File: config.mk
export PLATFORM = asap7
export DESIGN_NAME = uart_tx_arb
export DESIGN_NICKNAME = d
export VERILOG_FILES = /design/src/rtl/uart_pkg.sv /design/src/rtl/rr_pick.sv /design/src/rtl/uart_tx_arb.sv
export SDC_FILE = /design/constraint.sdc
export NUM_CORES = 1
export LEC_CHECK = 0
export BUFFER_PORTS_ARGS = -buffer_cell BUFx3_ASAP7_75t_R
export CAP_MARGIN = 25
export CORE_MARGIN = 1
export CORE_UTILIZATION = 49
export CORNER = TC
export DETAILED_ROUTE_END_ITERATION = 7
export PLACE_DENSITY_LB_ADDON = 0.15
export SLEW_MARGIN = 20
export SYNTH_ARGS = -nofsm -noshare
export SYNTH_HDL_FRONTEND = slang
export SYNTH_SLANG_ARGS = --single-unit
File: constraint.sdc
# times in ps, capacitances in fF
create_clock -name clk_i -period 285 [get_ports clk_i]
set_clock_uncertainty 10 [all_clocks]
set_input_delay 42.75 -clock clk_i [delete_from_list [all_inputs] [get_ports clk_i]]
set_output_delay 42.75 -clock clk_i [all_outputs]
set_load 0.5 [all_outputs]
File: src/rtl/uart_pkg.sv
`default_nettype none
// ============================================================================
// Module      : uart_pkg
// Description : Shared types and default sizing for the UART TX arbiter.
// Revision    : 1.0 - initial release
// ============================================================================
package uart_pkg;

    localparam int C_N_REQ      = 4;
    localparam int C_DATA_WIDTH = 8;
    localparam int C_MAX_LEN    = 16;

    typedef enum logic [0:0] {
        IDLE = 1'b0,
        XFER = 1'b1
    } arb_state_e;

endpackage
`default_nettype wire

File: src/rtl/rr_pick.sv
`default_nettype none
// ============================================================================
// Module      : rr_pick
// Description : Combinational round-robin picker; searches ptr+1 upward with wrap.
// Revision    : 1.0 - initial release
// ============================================================================
module rr_pick
    import uart_pkg::*;
#(
    parameter int N_REQ = C_N_REQ,
    parameter int PTR_W = 2
) (
    input  logic [N_REQ-1:0] req,
    input  logic [PTR_W-1:0] ptr,
    output logic [N_REQ-1:0] grant,
    output logic             valid
);

    logic [PTR_W-1:0] w_idx;

    // The current pointer owner is visited last, so it has lowest priority.
    always_comb begin
        grant = '0;
        w_idx = '0;
        for (int k = 1; k <= N_REQ; k++) begin
            w_idx = PTR_W'((int'(ptr) + k) % N_REQ);
            if (req[w_idx] && (grant == '0)) begin
                grant[w_idx] = 1'b1;
            end
        end
    end

    assign valid = |req;

endmodule
`default_nettype wire

File: src/rtl/uart_tx_arb.sv
`default_nettype none
// ============================================================================
// Module      : uart_tx_arb
// Description : Round-robin arbiter granting whole messages onto a uart_tx FIFO.
// Revision    : 1.0 - initial release
// ============================================================================
module uart_tx_arb
    import uart_pkg::*;
#(
    parameter int N_REQ      = C_N_REQ,
    parameter int DATA_WIDTH = C_DATA_WIDTH,
    parameter int MAX_LEN    = C_MAX_LEN
) (
    input  logic                             clk_i,
    input  logic                             rst_i,
    input  logic [N_REQ-1:0]                 req_valid_i,
    input  logic [N_REQ-1:0][DATA_WIDTH-1:0] req_data_i,
    input  logic [N_REQ-1:0]                 req_last_i,
    output logic [N_REQ-1:0]                 req_ready_o,
    input  logic                             tx_full_i,
    output logic                             tx_we_o,
    output logic [DATA_WIDTH-1:0]            din_o,
    output logic [N_REQ-1:0]                 grant_o,
    output logic                             busy_o,
    output logic                             preempt_o
);

    localparam int                 C_PTR_W     = (N_REQ > 1) ? $clog2(N_REQ) : 1;
    localparam logic [7:0]         C_CNT_LIMIT = 8'(MAX_LEN - 1);
    localparam logic [C_PTR_W-1:0] C_PTR_RST   = C_PTR_W'(N_REQ - 1);

    arb_state_e              r_state,   w_state_nxt;
    logic [N_REQ-1:0]        r_grant,   w_grant_nxt;
    logic [C_PTR_W-1:0]      r_ptr,     w_ptr_nxt;
    logic [7:0]              r_cnt,     w_cnt_nxt;
    logic                    r_preempt, w_preempt_nxt;

    logic [N_REQ-1:0]        w_pick_grant;
    logic                    w_pick_valid;
    logic [C_PTR_W-1:0]      w_owner_idx;
    logic [DATA_WIDTH-1:0]   w_owner_data;
    logic                    w_owner_valid;
    logic                    w_owner_last;
    logic                    w_xfer;
    logic                    w_accept;

    rr_pick #(
        .N_REQ (N_REQ),
        .PTR_W (C_PTR_W)
    ) u_rr_pick (
        .req   (req_valid_i),
        .ptr   (r_ptr),
        .grant (w_pick_grant),
        .valid (w_pick_valid)
    );

    // Owner selection is driven only by the registered grant, so non-owner inputs never leak.
    always_comb begin
        w_owner_idx  = '0;
        w_owner_data = '0;
        for (int i = 0; i < N_REQ; i++) begin
            if (r_grant[i]) begin
                w_owner_idx  = C_PTR_W'(i);
                w_owner_data = req_data_i[i];
            end
        end
    end

    assign w_owner_valid = |(req_valid_i & r_grant);
    assign w_owner_last  = |(req_last_i & r_grant);
    assign w_xfer        = (r_state == XFER);
    assign w_accept      = w_xfer && w_owner_valid && !tx_full_i;

    always_comb begin
        w_state_nxt   = r_state;
        w_grant_nxt   = r_grant;
        w_ptr_nxt     = r_ptr;
        w_cnt_nxt     = r_cnt;
        w_preempt_nxt = 1'b0;
        case (r_state)
            IDLE: begin
                if (w_pick_valid) begin
                    w_state_nxt = XFER;
                    w_grant_nxt = w_pick_grant;
                    w_cnt_nxt   = '0;
                end
            end
            XFER: begin
                if (w_accept) begin
                    w_cnt_nxt = r_cnt + 8'd1;
                    // A last byte ends the message normally even when it also hits the limit.
                    if (w_owner_last || (r_cnt == C_CNT_LIMIT)) begin
                        w_state_nxt   = IDLE;
                        w_grant_nxt   = '0;
                        w_ptr_nxt     = w_owner_idx;
                        w_preempt_nxt = !w_owner_last;
                    end
                end
            end
            default: begin
                w_state_nxt = IDLE;
                w_grant_nxt = '0;
            end
        endcase
    end

    always_ff @(posedge clk_i) begin
        if (rst_i) begin
            r_state   <= IDLE;
            r_grant   <= '0;
            r_ptr     <= C_PTR_RST;
            r_cnt     <= '0;
            r_preempt <= 1'b0;
        end else begin
            r_state   <= w_state_nxt;
            r_grant   <= w_grant_nxt;
            r_ptr     <= w_ptr_nxt;
            r_cnt     <= w_cnt_nxt;
            r_preempt <= w_preempt_nxt;
        end
    end

    assign tx_we_o     = w_accept && !rst_i;
    assign din_o       = tx_we_o ? w_owner_data : '0;
    assign req_ready_o = (w_xfer && !tx_full_i && !rst_i) ? r_grant : '0;
    assign busy_o      = w_xfer && !rst_i;
    assign grant_o     = r_grant;
    assign preempt_o   = r_preempt;

endmodule
`default_nettype wire

File: asap7_excerpts/config.mk
# Some lines of asap7/config.mk
# The design's config.mk overrides what is set with ?=.
export DONT_USE_CELLS          = *x1p*_ASAP7* *xp*_ASAP7*
export DONT_USE_CELLS          += SDF* ICG*
export IO_PLACER_H             ?= M4
export IO_PLACER_V             ?= M5
export MIN_ROUTING_LAYER       ?= M2
export MIN_CLK_ROUTING_LAYER   ?= M4
export MAX_ROUTING_LAYER       ?= M7
File: asap7_excerpts/tech.lef
# Some lines of asap7/lef/asap7_tech_1x_201209.lef
LAYER M2
  TYPE ROUTING ;
  DIRECTION HORIZONTAL ;
  WIDTH 0.018 ;
  PITCH 0.045 0.036 ;
END M2
LAYER M3
  TYPE ROUTING ;
  DIRECTION VERTICAL ;
  PITCH 0.036 ;
  WIDTH 0.018 ;
END M3
LAYER M4
  TYPE ROUTING ;
  DIRECTION HORIZONTAL ;
  PITCH 0.048 ;
  WIDTH 0.024 ;
END M4
LAYER M5
  TYPE ROUTING ;
  DIRECTION VERTICAL ;
  PITCH 0.048 ;
  WIDTH 0.024 ;
END M5
LAYER M6
  TYPE ROUTING ;
  DIRECTION HORIZONTAL ;
  PITCH 0.064 ;
  WIDTH 0.032 ;
END M6
LAYER M7
  TYPE ROUTING ;
  DIRECTION VERTICAL ;
  PITCH 0.064 ;
  WIDTH 0.032 ;
  TYPE ROUTING ;
  DIRECTION VERTICAL ;
END M7
# Some lines of asap7/lef/asap7sc7p5t_28_R_1x_220121a.lef
SITE asap7sc7p5t
  CLASS CORE ;
  SIZE 0.054 BY 0.270 ;
END asap7sc7p5t
File: asap7_excerpts/setRC.tcl
# Some lines of asap7/setRC.tcl
# Resistance in kohm and capacitance in fF, per um of wire. Final timing uses extracted values instead.
set_layer_rc -layer M2 -resistance 4.62311E-02 -capacitance 1.84542E-01
set_layer_rc -layer M3 -resistance 3.63251E-02 -capacitance 1.53955E-01
set_layer_rc -layer M4 -resistance 2.03083E-02 -capacitance 1.89434E-01
set_layer_rc -layer M5 -resistance 1.93005E-02 -capacitance 1.71593E-01
set_layer_rc -layer M6 -resistance 1.18619E-02 -capacitance 1.76146E-01
set_layer_rc -layer M7 -resistance 1.25311E-02 -capacitance 1.47030E-01
set_wire_rc -signal -resistance 3.23151E-02 -capacitance 1.73323E-01
set_wire_rc -clock -resistance 5.13971E-02 -capacitance 1.44549E-01
File: asap7_excerpts/cells.lib
/* Excerpt of the cell library that the flow read, with its values unchanged. It holds, for a
   selection of cell families, the type with the most instances after synthesis of run 1. Some cells
   of the worst setup path after layout of run 1 are included. Delay tables are given for some arcs
   of that path. Of an arc's conditions, only those that set its delay on the path are kept. Further
   tables are examples, with their first few index points only. Units and nominal conditions, the
   same in each file, are given once. Everything else is left out. */
/* asap7/lib/NLDM/asap7sc7p5t_AO_RVT_TT_nldm_211120.lib.gz */
library (asap7sc7p5t_AO_RVT_TT_nldm_211120) {
  delay_model : table_lookup;
  capacitive_load_unit (1,ff);
  leakage_power_unit : "1pW";
  time_unit : "1ps";
  voltage_unit : "1V";
  input_threshold_pct_fall : 50;
  input_threshold_pct_rise : 50;
  nom_temperature : 25;
  nom_voltage : 0.7;
  output_threshold_pct_fall : 50;
  output_threshold_pct_rise : 50;
  slew_lower_threshold_pct_fall : 10;
  slew_lower_threshold_pct_rise : 10;
  slew_upper_threshold_pct_fall : 90;
  slew_upper_threshold_pct_rise : 90;
  operating_conditions (PVT_0P7V_25C) {
    process : 1;
    temperature : 25;
    voltage : 0.7;
  }
  lu_table_template (delay_template_7x7_x1) {
    variable_1 : input_net_transition;
    variable_2 : total_output_net_capacitance;
  }
  cell (AO22x1_ASAP7_75t_R) {
    area : 0.13122;
    leakage_power () {
      value : 109.675;
    }
    pin (Y) {
      direction : output;
      function : "(A1 * A2) + (B1 * B2)";
      timing () {
        related_pin : "A1";
        timing_sense : positive_unate;
        timing_type : combinational;
        when : "(A2 * !B1 * B2)";
        cell_fall (delay_template_7x7_x1) {
          index_1 ("5, 10, 20, 40, 80, 160, 320");
          index_2 ("0.72, 1.44, 2.88, 5.76, 11.52, 23.04, 46.08");
          values ( \
            "25.182, 28.4891, 34.0497, 43.9993, 62.9433, 100.384, 175.075", \
            "26.6004, 29.9114, 35.4936, 45.4341, 64.3971, 101.834, 176.525", \
            "29.2917, 32.5972, 38.181, 48.128, 67.0873, 104.526, 179.221", \
            "34.2114, 37.5139, 43.1625, 53.1318, 72.094, 109.53, 184.222", \
            "41.7628, 45.2601, 51.0304, 61.1302, 80.1633, 117.626, 192.312", \
            "52.3665, 56.1478, 62.2291, 72.6179, 91.7043, 129.214, 203.906", \
            "67.7235, 71.9516, 78.4532, 89.1898, 108.472, 146.018, 220.746" \
          );
        }
      }
    }
    pin (A1) {
      direction : input;
      capacitance : 0.373286;
    }
    pin (A2) {
      direction : input;
      capacitance : 0.408576;
    }
    pin (B1) {
      direction : input;
      capacitance : 0.396932;
    }
    pin (B2) {
      direction : input;
      capacitance : 0.423442;
    }
  }
}
/* asap7/lib/NLDM/asap7sc7p5t_INVBUF_RVT_TT_nldm_220122.lib.gz */
library (asap7sc7p5t_INVBUF_RVT_TT_nldm_211120) {
  lu_table_template (delay_template_7x7_x1) {
    variable_1 : input_net_transition;
    variable_2 : total_output_net_capacitance;
  }
  cell (BUFx3_ASAP7_75t_R) {
    area : 0.08748;
    pin (Y) {
      direction : output;
      function : "A";
      timing () {
        related_pin : "A";
        timing_sense : positive_unate;
        timing_type : combinational;
        cell_fall (delay_template_7x7_x1) {
          index_1 ("5, 10, 20, 40, 80, 160, 320");
          index_2 ("1.44, 2.88, 5.76, 11.52, 23.04, 46.08, 92.16");
          values ( \
            "16.6395, 18.8667, 22.6254, 29.2754, 41.9648, 67.0208, 116.975", \
            "18.3329, 20.5664, 24.3236, 30.9962, 43.6936, 68.7655, 118.733", \
            "22.0225, 24.2364, 27.9728, 34.4761, 47.1618, 72.2073, 122.171", \
            "28.2286, 30.5576, 34.4179, 41.1153, 53.6814, 78.6843, 128.637", \
            "36.802, 39.3076, 43.3931, 50.3196, 63.009, 88.0221, 137.98", \
            "48.5232, 51.374, 55.7983, 62.9923, 75.8811, 100.929, 150.946", \
            "64.3952, 67.6884, 72.6856, 80.5673, 93.6845, 118.575, 168.232" \
          );
        }
      }
    }
    pin (A) {
      direction : input;
      capacitance : 0.62959;
    }
  }
  cell (INVx1_ASAP7_75t_R) {
    area : 0.04374;
    leakage_power () {
      value : 51.1588;
    }
    pin (Y) {
      direction : output;
      function : "!A";
      timing () {
        related_pin : "A";
        timing_sense : negative_unate;
        timing_type : combinational;
        cell_fall (delay_template_7x7_x1) {
          index_1 ("5, 10, 20, 40, 80, 160, 320");
          index_2 ("0.72, 1.44, 2.88, 5.76, 11.52, 23.04, 46.08");
          values ( \
            "6.00518, 8.39622, 13.0781, 22.4237, 41.1426, 78.379, 153.031", \
            "7.71302, 10.1596, 14.8368, 24.1492, 42.761, 80.0613, 154.617", \
            "10.1061, 13.3743, 18.4017, 27.697, 46.399, 83.5346, 158.105", \
            "13.269, 17.8226, 24.5832, 35.049, 53.655, 90.7296, 165.181", \
            "17.3575, 23.7179, 33.1966, 47.1425, 68.0362, 105.158, 179.514", \
            "22.5185, 31.2389, 44.3655, 63.7283, 92.1292, 134.491, 208.906", \
            "28.6074, 40.4989, 58.5851, 85.3283, 124.678, 182.428, 267.697" \
          );
        }
      }
    }
    pin (A) {
      direction : input;
      capacitance : 0.619928;
    }
  }
}
/* asap7/lib/NLDM/asap7sc7p5t_SEQ_RVT_TT_nldm_220123.lib */
library (asap7sc7p5t_SEQ_RVT_TT_nldm_220123) {
  power_lut_template (passive_power_template_7x1) {
    variable_1 : input_transition_time;
  }
  cell (DFFHQNx1_ASAP7_75t_R) {
    area : 0.2916;
    leakage_power () {
      value : 229.737;
    }
    pin (QN) {
      direction : output;
      function : "IQN";
    }
    pin (CLK) {
      direction : input;
      capacitance : 0.474736;
      internal_power () {
        when : "(!D * !QN)";
        fall_power (passive_power_template_7x1) {
          index_1 ("5, 10, 20");
          values ( \
            "0.573837, 0.570405, 0.564506" \
          );
        }
      }
    }
    pin (D) {
      direction : input;
      capacitance : 0.558822;
    }
    ff (IQN,IQNN) {
      clocked_on : "CLK";
      next_state : "!D";
    }
  }
}
* The excerpt's cells in the synthesized netlist of run 1
** Cells by type
- AO22x1 :: number 17, area of all instances 2.231 sq um
- DFFHQNx1 :: number 16, area of all instances 4.666 sq um
- INVx1 :: number 16, area of all instances 0.700 sq um
- BUFx3 :: number 1, area of all instances 0.087 sq um
- other types (26) :: number 105, area of all instances 10.687 sq um
- total :: number 155, area of all instances 18.371 sq um

* Cell delays on the worst setup path of the routed design of run 1
Loads are pin plus wire capacitance. Wire resistance can move a delay away from a plain table lookup.
** Launch
- Path kind :: reg2out
- Clock arrival at the launching flip-flop :: 42.8 ps
** Arcs
- DFFHQNx1 :: arc CLK->QN, transitions rise->rise, input wire delay 0.0 ps, input transition 26.3 ps, fanout 3, output load 2.45 fF, arc delay 64.0 ps
- INVx1 :: arc A->Y, transitions rise->fall, input wire delay 0.2 ps, input transition 33.9 ps, fanout 2, output load 2.41 fF, arc delay 20.6 ps
- BUFx6f :: arc A->Y, transitions fall->fall, input wire delay 0.1 ps, input transition 24.2 ps, fanout 13, output load 8.36 fF, arc delay 25.9 ps
- AO22x1 :: arc A1->Y, transitions fall->fall, input wire delay 1.6 ps, input transition 16.1 ps, fanout 1, output load 0.88 fF, arc delay 29.0 ps
- AO21x1 :: arc B->Y, transitions fall->fall, input wire delay 0.1 ps, input transition 12.3 ps, fanout 1, output load 0.67 fF, arc delay 22.4 ps
- AND2x2 :: arc B->Y, transitions fall->fall, input wire delay 0.1 ps, input transition 9.4 ps, fanout 1, output load 0.69 fF, arc delay 18.9 ps
- BUFx3 :: arc A->Y, transitions fall->fall, input wire delay 0.0 ps, input transition 8.7 ps, fanout 1, output load 0.96 fF, arc delay 17.1 ps
** At the end point
- Arrival time :: 242.8 ps
- Required time :: 232.2 ps
- Path slack :: -10.5 ps

==> metrics.cfg, run 1 <==
[setup_path]
ff2ff_path_depth = 5
path_cells = INVx1 > BUFx6f > AO22x1 > AO21x1 > AND2x2 > BUFx3
worstSetupPathType = flip-flop to primary output
startpoint_type = flip-flop
arrival_ps = 243
cp.required_ps = 232
cp_slowest_cell = DFFHQNx1
critPathCaptureType = primary output
cp_max_fo = 13
timing.reg2reg.setup_slack_ps = 11
crit_path_max_incr_delay_ps = 64
reg2reg_to = grant_o[2]
worstReg2RegStart = r_cnt[2]

[routing]
routedWlPerCell_um = 1.80
drtPass1Iterations = 4
first_iter_violations = 27
drc = 0
routed_wl_um = 496
routed_via_density = 6.59
ant_nets = 0
vias = 1811

[timing]
rsz0062_at_grt = true
fmax_mhz = 3380
period_needed_ps = 296
hold_violations = 0
setup_viol = 8
tightest_slew_ps = 71.3
fin_ws_ps = -10.5
min_period_over_period_pct = 104
slew_headroom_pct = 77.7
slew_viol_final = 0

[die]
die_height_um = 8.12
std_cell_rows = 22
dieArea_sq_um = 66.0
die_w_um = 8.12
io_pins = 62
start_util_pct = 51.1
coreArea_sq_um = 35.9

[pwr]
power.total_uw = 157
p_int_uw = 111
p_leak_uw = 0.0283
p_per_area_nw_per_um2 = 5900
peakVddDrop_v = 0.00198
p_sw_uw = 46.2
p_seq_share_pct = 45.2
sw_frac_of_total_pct = 29.4
pwr-share-comb_pct = 35.5
pwr-share-clk_pct = 19.3

[finish]
area_growth_pct = 45.0
drive_gt1_share_pct = 51.9
layout_commonest_cell = BUFx3
final_cell_mix = 77 x BUFx3, 17 x AO21x1, 16 x AO22x1, 16 x DFFHQNx1, 14 x INVx1
diodes = 0
nFillCells = 189
fin_cells = 275
nets = 276

[synthesis]
synth_top_area_share_pct = 25.4
syn_inst = 155
ys_seq_area_share_pct = 25.4
avgSynthCellArea_sq_um = 0.119
synthTopCellsByArea = DFFHQNx1 25%, AO22x1 12%, AO21x1 8.1%
yosys_warnings = 1
synth-seq-cells = 16
syn_area_sq_um = 18.4
synth_nets = 198
yosys.area.top_type = DFFHQNx1
ys_types = 30

[status]
violations = negative setup slack
status = finished, violations left

[place]
portBuffers = 61
dp_cells = 261
gp_congestion = 0.529
dp_hpwl_um = 384

[clock_tree]
numCtsBuffers = 3
clockBufferDepth = 2
cts_root_buffer = BUFx2
cts_sinks = 16
clk_pin_slew_ps = 26
htreeDepth = 1
tritoncts = done
clock_latency_ps = 43

[grt]
grt_usage_pct = 9.33
grt_pass1_wl_um = 801
first_global_vias = 1734
grt_max_degree = 14
grt-ovfl-total = 0

[min_path]
whs_endpoint = grant_o[1]
min_path_cells = 2
hp-class = input port to flip-flop
hold_path.startpoint = req_valid_i[1]

[flow_run]
max_cap_viol_count = 0

[cells by family after synthesis]
logic type	share of synthesized area, %
compound gates	43.2
simple gates	23.9
buf+inv	6.67
flops	25.4
xor+xnor	0.873
[through the flow]
stage               util, %  hold WS (ps)  setup TNS, ps  area [sq um]  setup slack [ps]
floorplan                 -          39.7              0          18.4              11.4
detailed placement     70.2          46.6              0          25.2              14.9
finish                 74.1          13.2          -72.3          26.6             -10.5
global placement       70.2          45.0              0          25.2              21.2
CTS                    73.9          11.9          -70.1          26.5             -9.58
global route           74.1          11.0           -142          26.6             -18.8
[per-layer routing]
layer  wire, um  share of wire, %  GRT usage [%]  up-vias
M1            -                 -              -      720
M2          188                38           20.9      925
M3          227                46           18.3      139
M4           52                10           2.43       27
M5           27               5.4           3.80        0
M6            0                 0              0        0
M7            0                 0              0        -
[power by group through the flow]
stage	registers, uW	logic, uW	clock network (uW)
2_1_floorplan	74.0	28.5	0
3_3_place_gp	73.9	49.8	0
3_5_place_dp	74.0	50.6	0
4_1_cts	71.1	55.0	30.9
5_1_grt	71.2	58.0	32.5
6_report	71.1	55.7	30.3
[worst max-delay path by stage]
stage	startpoint	end	slack [ps]	cells past startpoint
6_report	grant_o[3]	din_o[7]	-11	6
5_1_grt	grant_o[2]	din_o[1]	-19	6
4_1_cts	grant_o[2]	din_o[1]	-10	6
3_5_place_dp	r_cnt[2]	grant_o[3]	15	5
3_3_place_gp	r_cnt[2]	grant_o[2]	21	5
2_1_floorplan	r_cnt[0]	grant_o[1]	11	5
[critical path, delay by kind of cell (launching register included)]
family	cells	cell delay, ps
AOI/OAI and AO/OA	2	51
buffers and inverters	3	64
DFF	1	64
and+or+nand+nor	1	19
[cell type report]
type	instances	area, sq um	area share [%]
multi-input cells	117	12.7	47.7
well taps	44	1.28	4.82
inverters	16	0.729	2.74
repair buffers	79	7.03	26.4
clock buffers	3	0.219	0.821
flip-flops and latches	16	4.67	17.5
[registers in the layout, indices dropped and copies added, names as in the netlist]
register / cells
r_ptr: 2
grant_o: 4
r_cnt: 8
preempt_o: 1
r_state: 1
[synth_stat cells]
library cell,n
AOI221x1,2
AO32x1,4
AO22x1,17
OR2x4,1
AO21x1,17
AOI21x1,4
OR3x1,7
OR4x1,1
AND2x2,13
AO221x1,1
NOR3x1,1
OR5x1,2
AND4x1,1
NOR2x1,10
OAI22x1,2
BUFx2,6
NAND2x1,3
AOI211x1,1
DFFHQNx1,16
AO21x2,1
OAI21x1,6
AND3x1,2
OR2x2,7
XOR2x2,1
OA211x2,1
AO211x2,1
BUFx3,1
INVx1,16
AOI22x1,2
OA21x2,8
[repair_timing]
| action | in CTS | in global routing |
|---|---|---|
| endpoints found under the hold margin | 0 | 0 |
| resized for setup | 6 | 1 |
| setup buffers | 9 | 1 |
| hold buffers | 0 | 0 |
| endpoints found under the setup margin | 8 | 8 |
| cloned | 1 | 0 |
| pin swaps | 0 | 0 |
(Power assumes the default switching activity.)
==> run 2, diff against run 1 <==
--- a/config.mk
+++ b/config.mk
@@ -5,10 +5,10 @@
 export SDC_FILE = /design/constraint.sdc
 export NUM_CORES = 1
 export LEC_CHECK = 0
+export ABC_AREA = 1
 export BUFFER_PORTS_ARGS = -buffer_cell BUFx3_ASAP7_75t_R
 export CAP_MARGIN = 25
-export CORE_MARGIN = 1
-export CORE_UTILIZATION = 49
+export CORE_UTILIZATION = 52
 export CORNER = TC
 export DETAILED_ROUTE_END_ITERATION = 7
 export PLACE_DENSITY_LB_ADDON = 0.15
==> run 2 against run 1 <==
  * Cell area up 26%
  * The flow still finishes with violations (negative setup slack)
  * Non-clock buffer count up 18
  * Worst setup slack worse by 10 ps
  * Critical path type is now flip-flop to flip-flop
  * Flip-flop and latch count unchanged
  * Die area rose by 15%
  * Sequential power increased by 1%
==> metrics.cfg, run 2 <==
[status]
status = finished, violations left
violations = negative setup slack

[setup_path]
timing.reg2reg.setup_slack_ps = -21
cp.required_ps = 309
critPathCaptureType = flip-flop
path_cells = BUFx6f > NOR2x2 > NAND2x1 > NAND2x1 > NOR2x2 > INVx2 > NOR2x1 > AOI21x1 > NAND2x2 > NOR3x1 > OAI21x1 > AOI21x1
cp_slowest_cell = DFFHQNx1
worstReg2RegStart = r_ptr[0]
cp_max_fo = 6
crit_path_max_incr_delay_ps = 66
worstSetupPathType = flip-flop to flip-flop
startpoint_type = flip-flop
arrival_ps = 330
crit_family = simple AND/OR/NAND/NOR gates
reg2reg_to = grant_o[0]
crit_buf_inv = 2
ff2ff_path_depth = 12

[routing]
ant_nets = 0
drtPass1Iterations = 4
drc = 0
wl_m2_um = 199
routedWlPerCell_um = 1.66
wl_m3_um = 289
m4_length_um = 62
routed_wl_um = 584
vias = 2220
routed_via_density = 6.31
first_iter_violations = 7

[die]
die_w_um = 8.69
start_util_pct = 54.1
coreArea_sq_um = 43.0
std_cell_rows = 24
dieArea_sq_um = 75.6
io_pins = 62
die_height_um = 8.69

[synthesis]
synth_top_area_share_pct = 20.0
avgSynthCellArea_sq_um = 0.110
synth_nets = 254
yosys_warnings = 1
async_flop_share_pct = 0
synth-seq-cells = 16
synth_comb_area_leader = simple AND/OR/NAND/NOR gates
synthTopCellsByArea = DFFHQNx1 20%, AO21x1 7.5%, AND2x2 7.1%
ys_types = 27
syn_inst = 211
ys_seq_area_share_pct = 20.0
yosys.area_share.simple_pct = 41.9
yosys.area.top_type = DFFHQNx1
synth-adder-area-share_pct = 0
ys.flop_type = DFFHQNx1
synth-compound-area-share_pct = 28.3
syn_area_sq_um = 23.3
yosysMostFrequentCell = INVx1
synth_xor_xnor_area_share_pct = 0
ys_top_cells_by_count = 28 x INVx1, 20 x AO21x1, 19 x AND2x2, 19 x NAND2x1, 19 x NOR2x1

[timing]
fin_ws_ps = -20.8
setup_tns_ps = -246
min_period_over_period_pct = 107
fmax_mhz = 3270
hold_violations = 0
slew_headroom_pct = 84.8
rsz0062_at_grt = true
slew_viol_final = 0
period_needed_ps = 306
setup_viol = 18
tightest_slew_ps = 48.7

[clock_tree]
clock_latency_ps = 45
cts_root_buffer = BUFx2
clockBufferDepth = 2
htreeDepth = 1
clk_pin_slew_ps = 30
cts_sinks = 16
numCtsBuffers = 3
tritoncts = done

[finish]
top_register = r_cnt
fin_util_pct = 78.0
diodes = 0
largest_reg_flops = 8
drive_gt1_share_pct = 49.7
area_growth_pct = 44.1
nets = 348
layout_commonest_cell = BUFx3
fin_area_sq_um = 33.6
final_cell_mix = 91 x BUFx3, 25 x INVx1, 20 x AO21x1

[pwr]
p_per_area_nw_per_um2 = 6160
pwr-share-clk_pct = 19.0
sw_frac_of_total_pct = 34.1
power.total_uw = 207
p_sw_uw = 70.4
p_seq_share_pct = 34.8
p_int_uw = 136
pwr-share-comb_pct = 46.2
p_leak_uw = 0.0361
peakVddDrop_v = 0.00145

[place]
gp_congestion = 0.565
postPlaceCellArea_sq_um = 31.4
portBuffers = 61
dp_hpwl_um = 466

[grt]
grt_usage_pct = 9.19
first_global_vias = 2067
grt-ovfl-total = 0
grt_max_degree = 12
grt_pass1_wl_um = 909

[min_path]
whs_endpoint = grant_o[2]
hold_path.startpoint = rst_i
hp-class = input port to flip-flop
min_path_cells = 2

[flow_run]
max_cap_viol_count = 0

run 2: changes by cell type after synthesis, sizes merged, moves of 4 or more:
cell	delta
AND2	+6
AND3	+11
AO22	-5
AO32	-4
AOI21	+5
INV	+15
NAND2	+18
NAND3	+4
NOR2	+13
NOR3	+5
OA21	-8
OR2	-5
run 2: final cells by class:
class | instances | area, sq um
clock buffer | 4 | 0.335
fill | 240 | 9.48
inverter | 31 | 1.47
multi-input combinational | 156 | 16.9
sequential | 16 | 4.67
tap | 48 | 1.40
timing repair buffer | 97 | 8.81
run 2: cells by family after synthesis:
kind of cell / count (synthesis)
buffers and inverters: 40
DFF: 16
and+or+nand+nor: 97
AOI/OAI and AO/OA: 58
run 2: power by group through the flow:
stage / sequential [uW] / combinational [uW] / clock, uW
finish: 71.9 / 95.6 / 39.3
CTS: 71.8 / 88.1 / 39.6
global route: 72.0 / 99.4 / 41.0
global placement: 74.8 / 83.0 / 0
floorplan: 74.3 / 56.1 / 0
detailed placement: 74.8 / 83.5 / 0
run 2: metal layers:
metal | share of wire, % | GRT usage (%) | up-vias
M1 | - | - | 893
M2 | 34 | 19.7 | 1134
M3 | 49 | 19.2 | 154
M4 | 11 | 2.43 | 39
M5 | 5.5 | 3.05 | 0
M6 | 0 | 0 | 0
M7 | 0 | 0 | -
run 2: metrics by stage:
| stage | setup slack [ps] | hold WS, ps | instances |
|---|---|---|---|
| after floorplan | -18.1 | 52.0 | 211 |
| after global placement | -12.4 | 53.9 | 335 |
| after detailed placement | -18.2 | 55.6 | 335 |
| after CTS | -17.5 | 4.03 | 344 |
| after global routing | -32.1 | 3.81 | 352 |
| final | -20.8 | 4.41 | 352 |
run 2: worst register-to-register path, stage delays in order (launching register included):
cell	delay [ps]
DFFHQNx1	66
BUFx6f	29
NOR2x2	13
NAND2x1	14
NAND2x1	19
NOR2x2	18
INVx2	17
NOR2x1	20
AOI21x1	24
NAND2x2	22
NOR3x1	17
OAI21x1	13
AOI21x1	14
run 2: worst max path at each step:
stage | start | end | depth (start not counted)
2_1_floorplan | r_ptr[0] | grant_o[0] | 11
3_3_place_gp | r_ptr[0] | grant_o[0] | 12
3_5_place_dp | r_ptr[0] | grant_o[0] | 11
4_1_cts | grant_o[3] | din_o[0] | 6
5_1_grt | r_ptr[0] | grant_o[3] | 12
6_report | r_ptr[0] | grant_o[0] | 12
run 2: what timing repair did:
item                       in CTS  in global routing
hold buffers                    0                  0
setup buffers                   3                  8
gates resized for setup        10                 12
setup endpoints to repair      12                 20
pin swaps                      11                 17
cloned                          2                  0
==> run 3, diff against run 2 <==
==> constraint.sdc (replaced) <==
# times in ps, capacitances in fF
create_clock -name clk_i -period 285 [get_ports clk_i]
set_clock_uncertainty 10 [all_clocks]
set_input_delay 28.5 -clock clk_i [delete_from_list [all_inputs] [get_ports clk_i]]
set_output_delay 28.5 -clock clk_i [all_outputs]
set_load 0.5 [all_outputs]
==> run 3 against run 2 <==
  * The run still ends with negative setup slack unresolved
  * Largest cell class unchanged
  * Cell count down 1.4%
  * Sequential share of layout area up 0.30 points
  * Count of clock-buffer cells in the layout unchanged
  * Cell area down 2.1%
  * Global-route usage about the same
  * Critical endpoint is now grant_o[2]
  * Non-clock buffer count down 4
  * Hold slack better by 2.4 ps
==> metrics.cfg, run 3 (synthesis results as in run 2) <==
[clock_tree]
clk_pin_slew_ps = 31
tritoncts = done
htreeDepth = 1
clock_latency_ps = 45
clockBufferDepth = 2
numCtsBuffers = 3
cts_root_buffer = BUFx2
cts_sinks = 16

[setup_path]
worstSetupPathType = flip-flop to flip-flop
cp.required_ps = 308
startpoint_type = flip-flop
path_cells = BUFx6f > OR2x2 > AOI21x1 > NOR2x1 > NAND2x2 > OAI21x1 > AOI21x1 > NAND2x2 > NOR3x1 > OAI21x1 > AOI21x1
cp_slowest_cell = DFFHQNx1
cp_common_cell = AOI21x1
cp_max_fo = 6
arrival_ps = 329
crit_path_max_incr_delay_ps = 67
critPathCaptureType = flip-flop

[routing]
ant_nets = 0
routed_wl_um = 579
drc = 0
first_iter_violations = 24
routedWlPerCell_um = 1.67
m4_length_um = 51
wl_m2_um = 211
routed_via_density = 6.20
vias = 2152
drtPass1Iterations = 2
wl_m3_um = 283

[finish]
layout_commonest_cell = BUFx3
seqCellArea_sq_um = 4.67
nets = 343
diodes = 0
fin_area_sq_um = 32.8
area_growth_pct = 41.0
multi_input_area_sq_um = 16.7
drive_gt1_share_pct = 48.5
largest_reg_flops = 8
final_cell_mix = 90 x BUFx3, 26 x INVx1, 20 x AO21x1
nFillCells = 225
top_register = r_cnt

[timing]
slew_viol_final = 0
tightest_slew_ps = 58.2
rsz0062_at_grt = true
setup_viol = 13
period_needed_ps = 307
fin_ws_ps = -21.8
slew_headroom_pct = 81.8
min_period_over_period_pct = 108
fmax_mhz = 3260
setup_tns_ps = -194
hold_violations = 0

[die]
dieArea_sq_um = 75.6
coreArea_sq_um = 43.0
die_height_um = 8.69
start_util_pct = 54.1
std_cell_rows = 24
die_w_um = 8.69
io_pins = 62

[place]
portBuffers = 61
dp_hpwl_um = 462
gp_congestion = 0.548
postPlaceCellArea_sq_um = 31.3

[grt]
grt_usage_pct = 9.15
first_global_vias = 2023
grt-ovfl-total = 0
grt_pass1_wl_um = 898
grt_max_degree = 13

[status]
status = finished, violations left
violations = negative setup slack

[min_path]
hp-class = input port to flip-flop

[flow_run]
max_cap_viol_count = 0

[pwr]
p_per_area_nw_per_um2 = 6160
p_leak_uw = 0.0347
peakVddDrop_v = 0.00208

-- run 3: cell types whose count changed in the layout (fill, tap and decap cells not counted), sizes merged --
cell	previous run	this run
NOR2	24	23
BUF	101	97
-- run 3: final timing paths --
check	startpoint	to	slack, ps	depth (start not counted)
max	r_ptr[0]	grant_o[2]	-22	11
min	rst_i	preempt_o	7	3
max reg2reg	r_ptr[0]	grant_o[2]	-22	11
min reg2reg	r_cnt[3]	r_cnt[3]	54	2
-- run 3: layout make-up --
class                           count  share of cell area [%]
Sequential cell                    16                    14.2
Inverter                           31                    4.48
Multi-Input combinational cell    155                    51.0
Timing Repair Buffer               93                    25.1
Clock buffer                        4                    1.02
Tap cell                           48                    4.26
-- run 3: where the power goes --
| group | switching [uW] | internal [uW] | total (uW) |
|---|---|---|---|
| logic | 44.4 | 45.9 | 90.4 |
| clock network | 22.6 | 17.3 | 39.9 |
| registers | 2.33 | 69.8 | 72.1 |
-- run 3: repair_timing --
action / in CTS / in global routing
endpoints found under the hold margin: 4 / 0
cloned: 0 / 1
resized for setup: 8 / 9
setup buffers: 3 / 4
pin swaps: 8 / 14
hold buffers: 1 / 0
setup endpoints to repair: 12 / 17
-- run 3: through the flow --
step | setup WS [ps] | util (%) | hold slack [ps] | instances | total power (uW)
2_1_floorplan | -18.1 | - | 42.5 | 211 | 130
3_3_place_gp | -12.6 | 72.7 | 42.9 | 334 | 157
3_5_place_dp | -17.8 | 72.7 | 43.2 | 334 | 157
4_1_cts | -18.4 | 74.8 | 5.20 | 342 | 199
5_1_grt | -30.9 | 76.3 | 4.39 | 347 | 208
6_report | -21.8 | 76.3 | 6.79 | 347 | 202
-- run 3: layer usage --
| metal | share of wire [%] | up-vias | GRT usage [%] |
|---|---|---|---|
| M7 | 0 | - | 0 |
| M6 | 0 | 0 | 0 |
| M5 | 5.5 | 0 | 3.00 |
| M4 | 8.8 | 43 | 2.38 |
| M3 | 49 | 138 | 19.1 |
| M2 | 36 | 1089 | 19.6 |
| M1 | - | 882 | - |
-- run 3: critical path, delay by kind of cell, from the launching register on --
kind / cells / cell delay, ps
compound gates: 5 / 80
flops: 1 / 67
simple gates: 5 / 106
buf+inv: 1 / 29
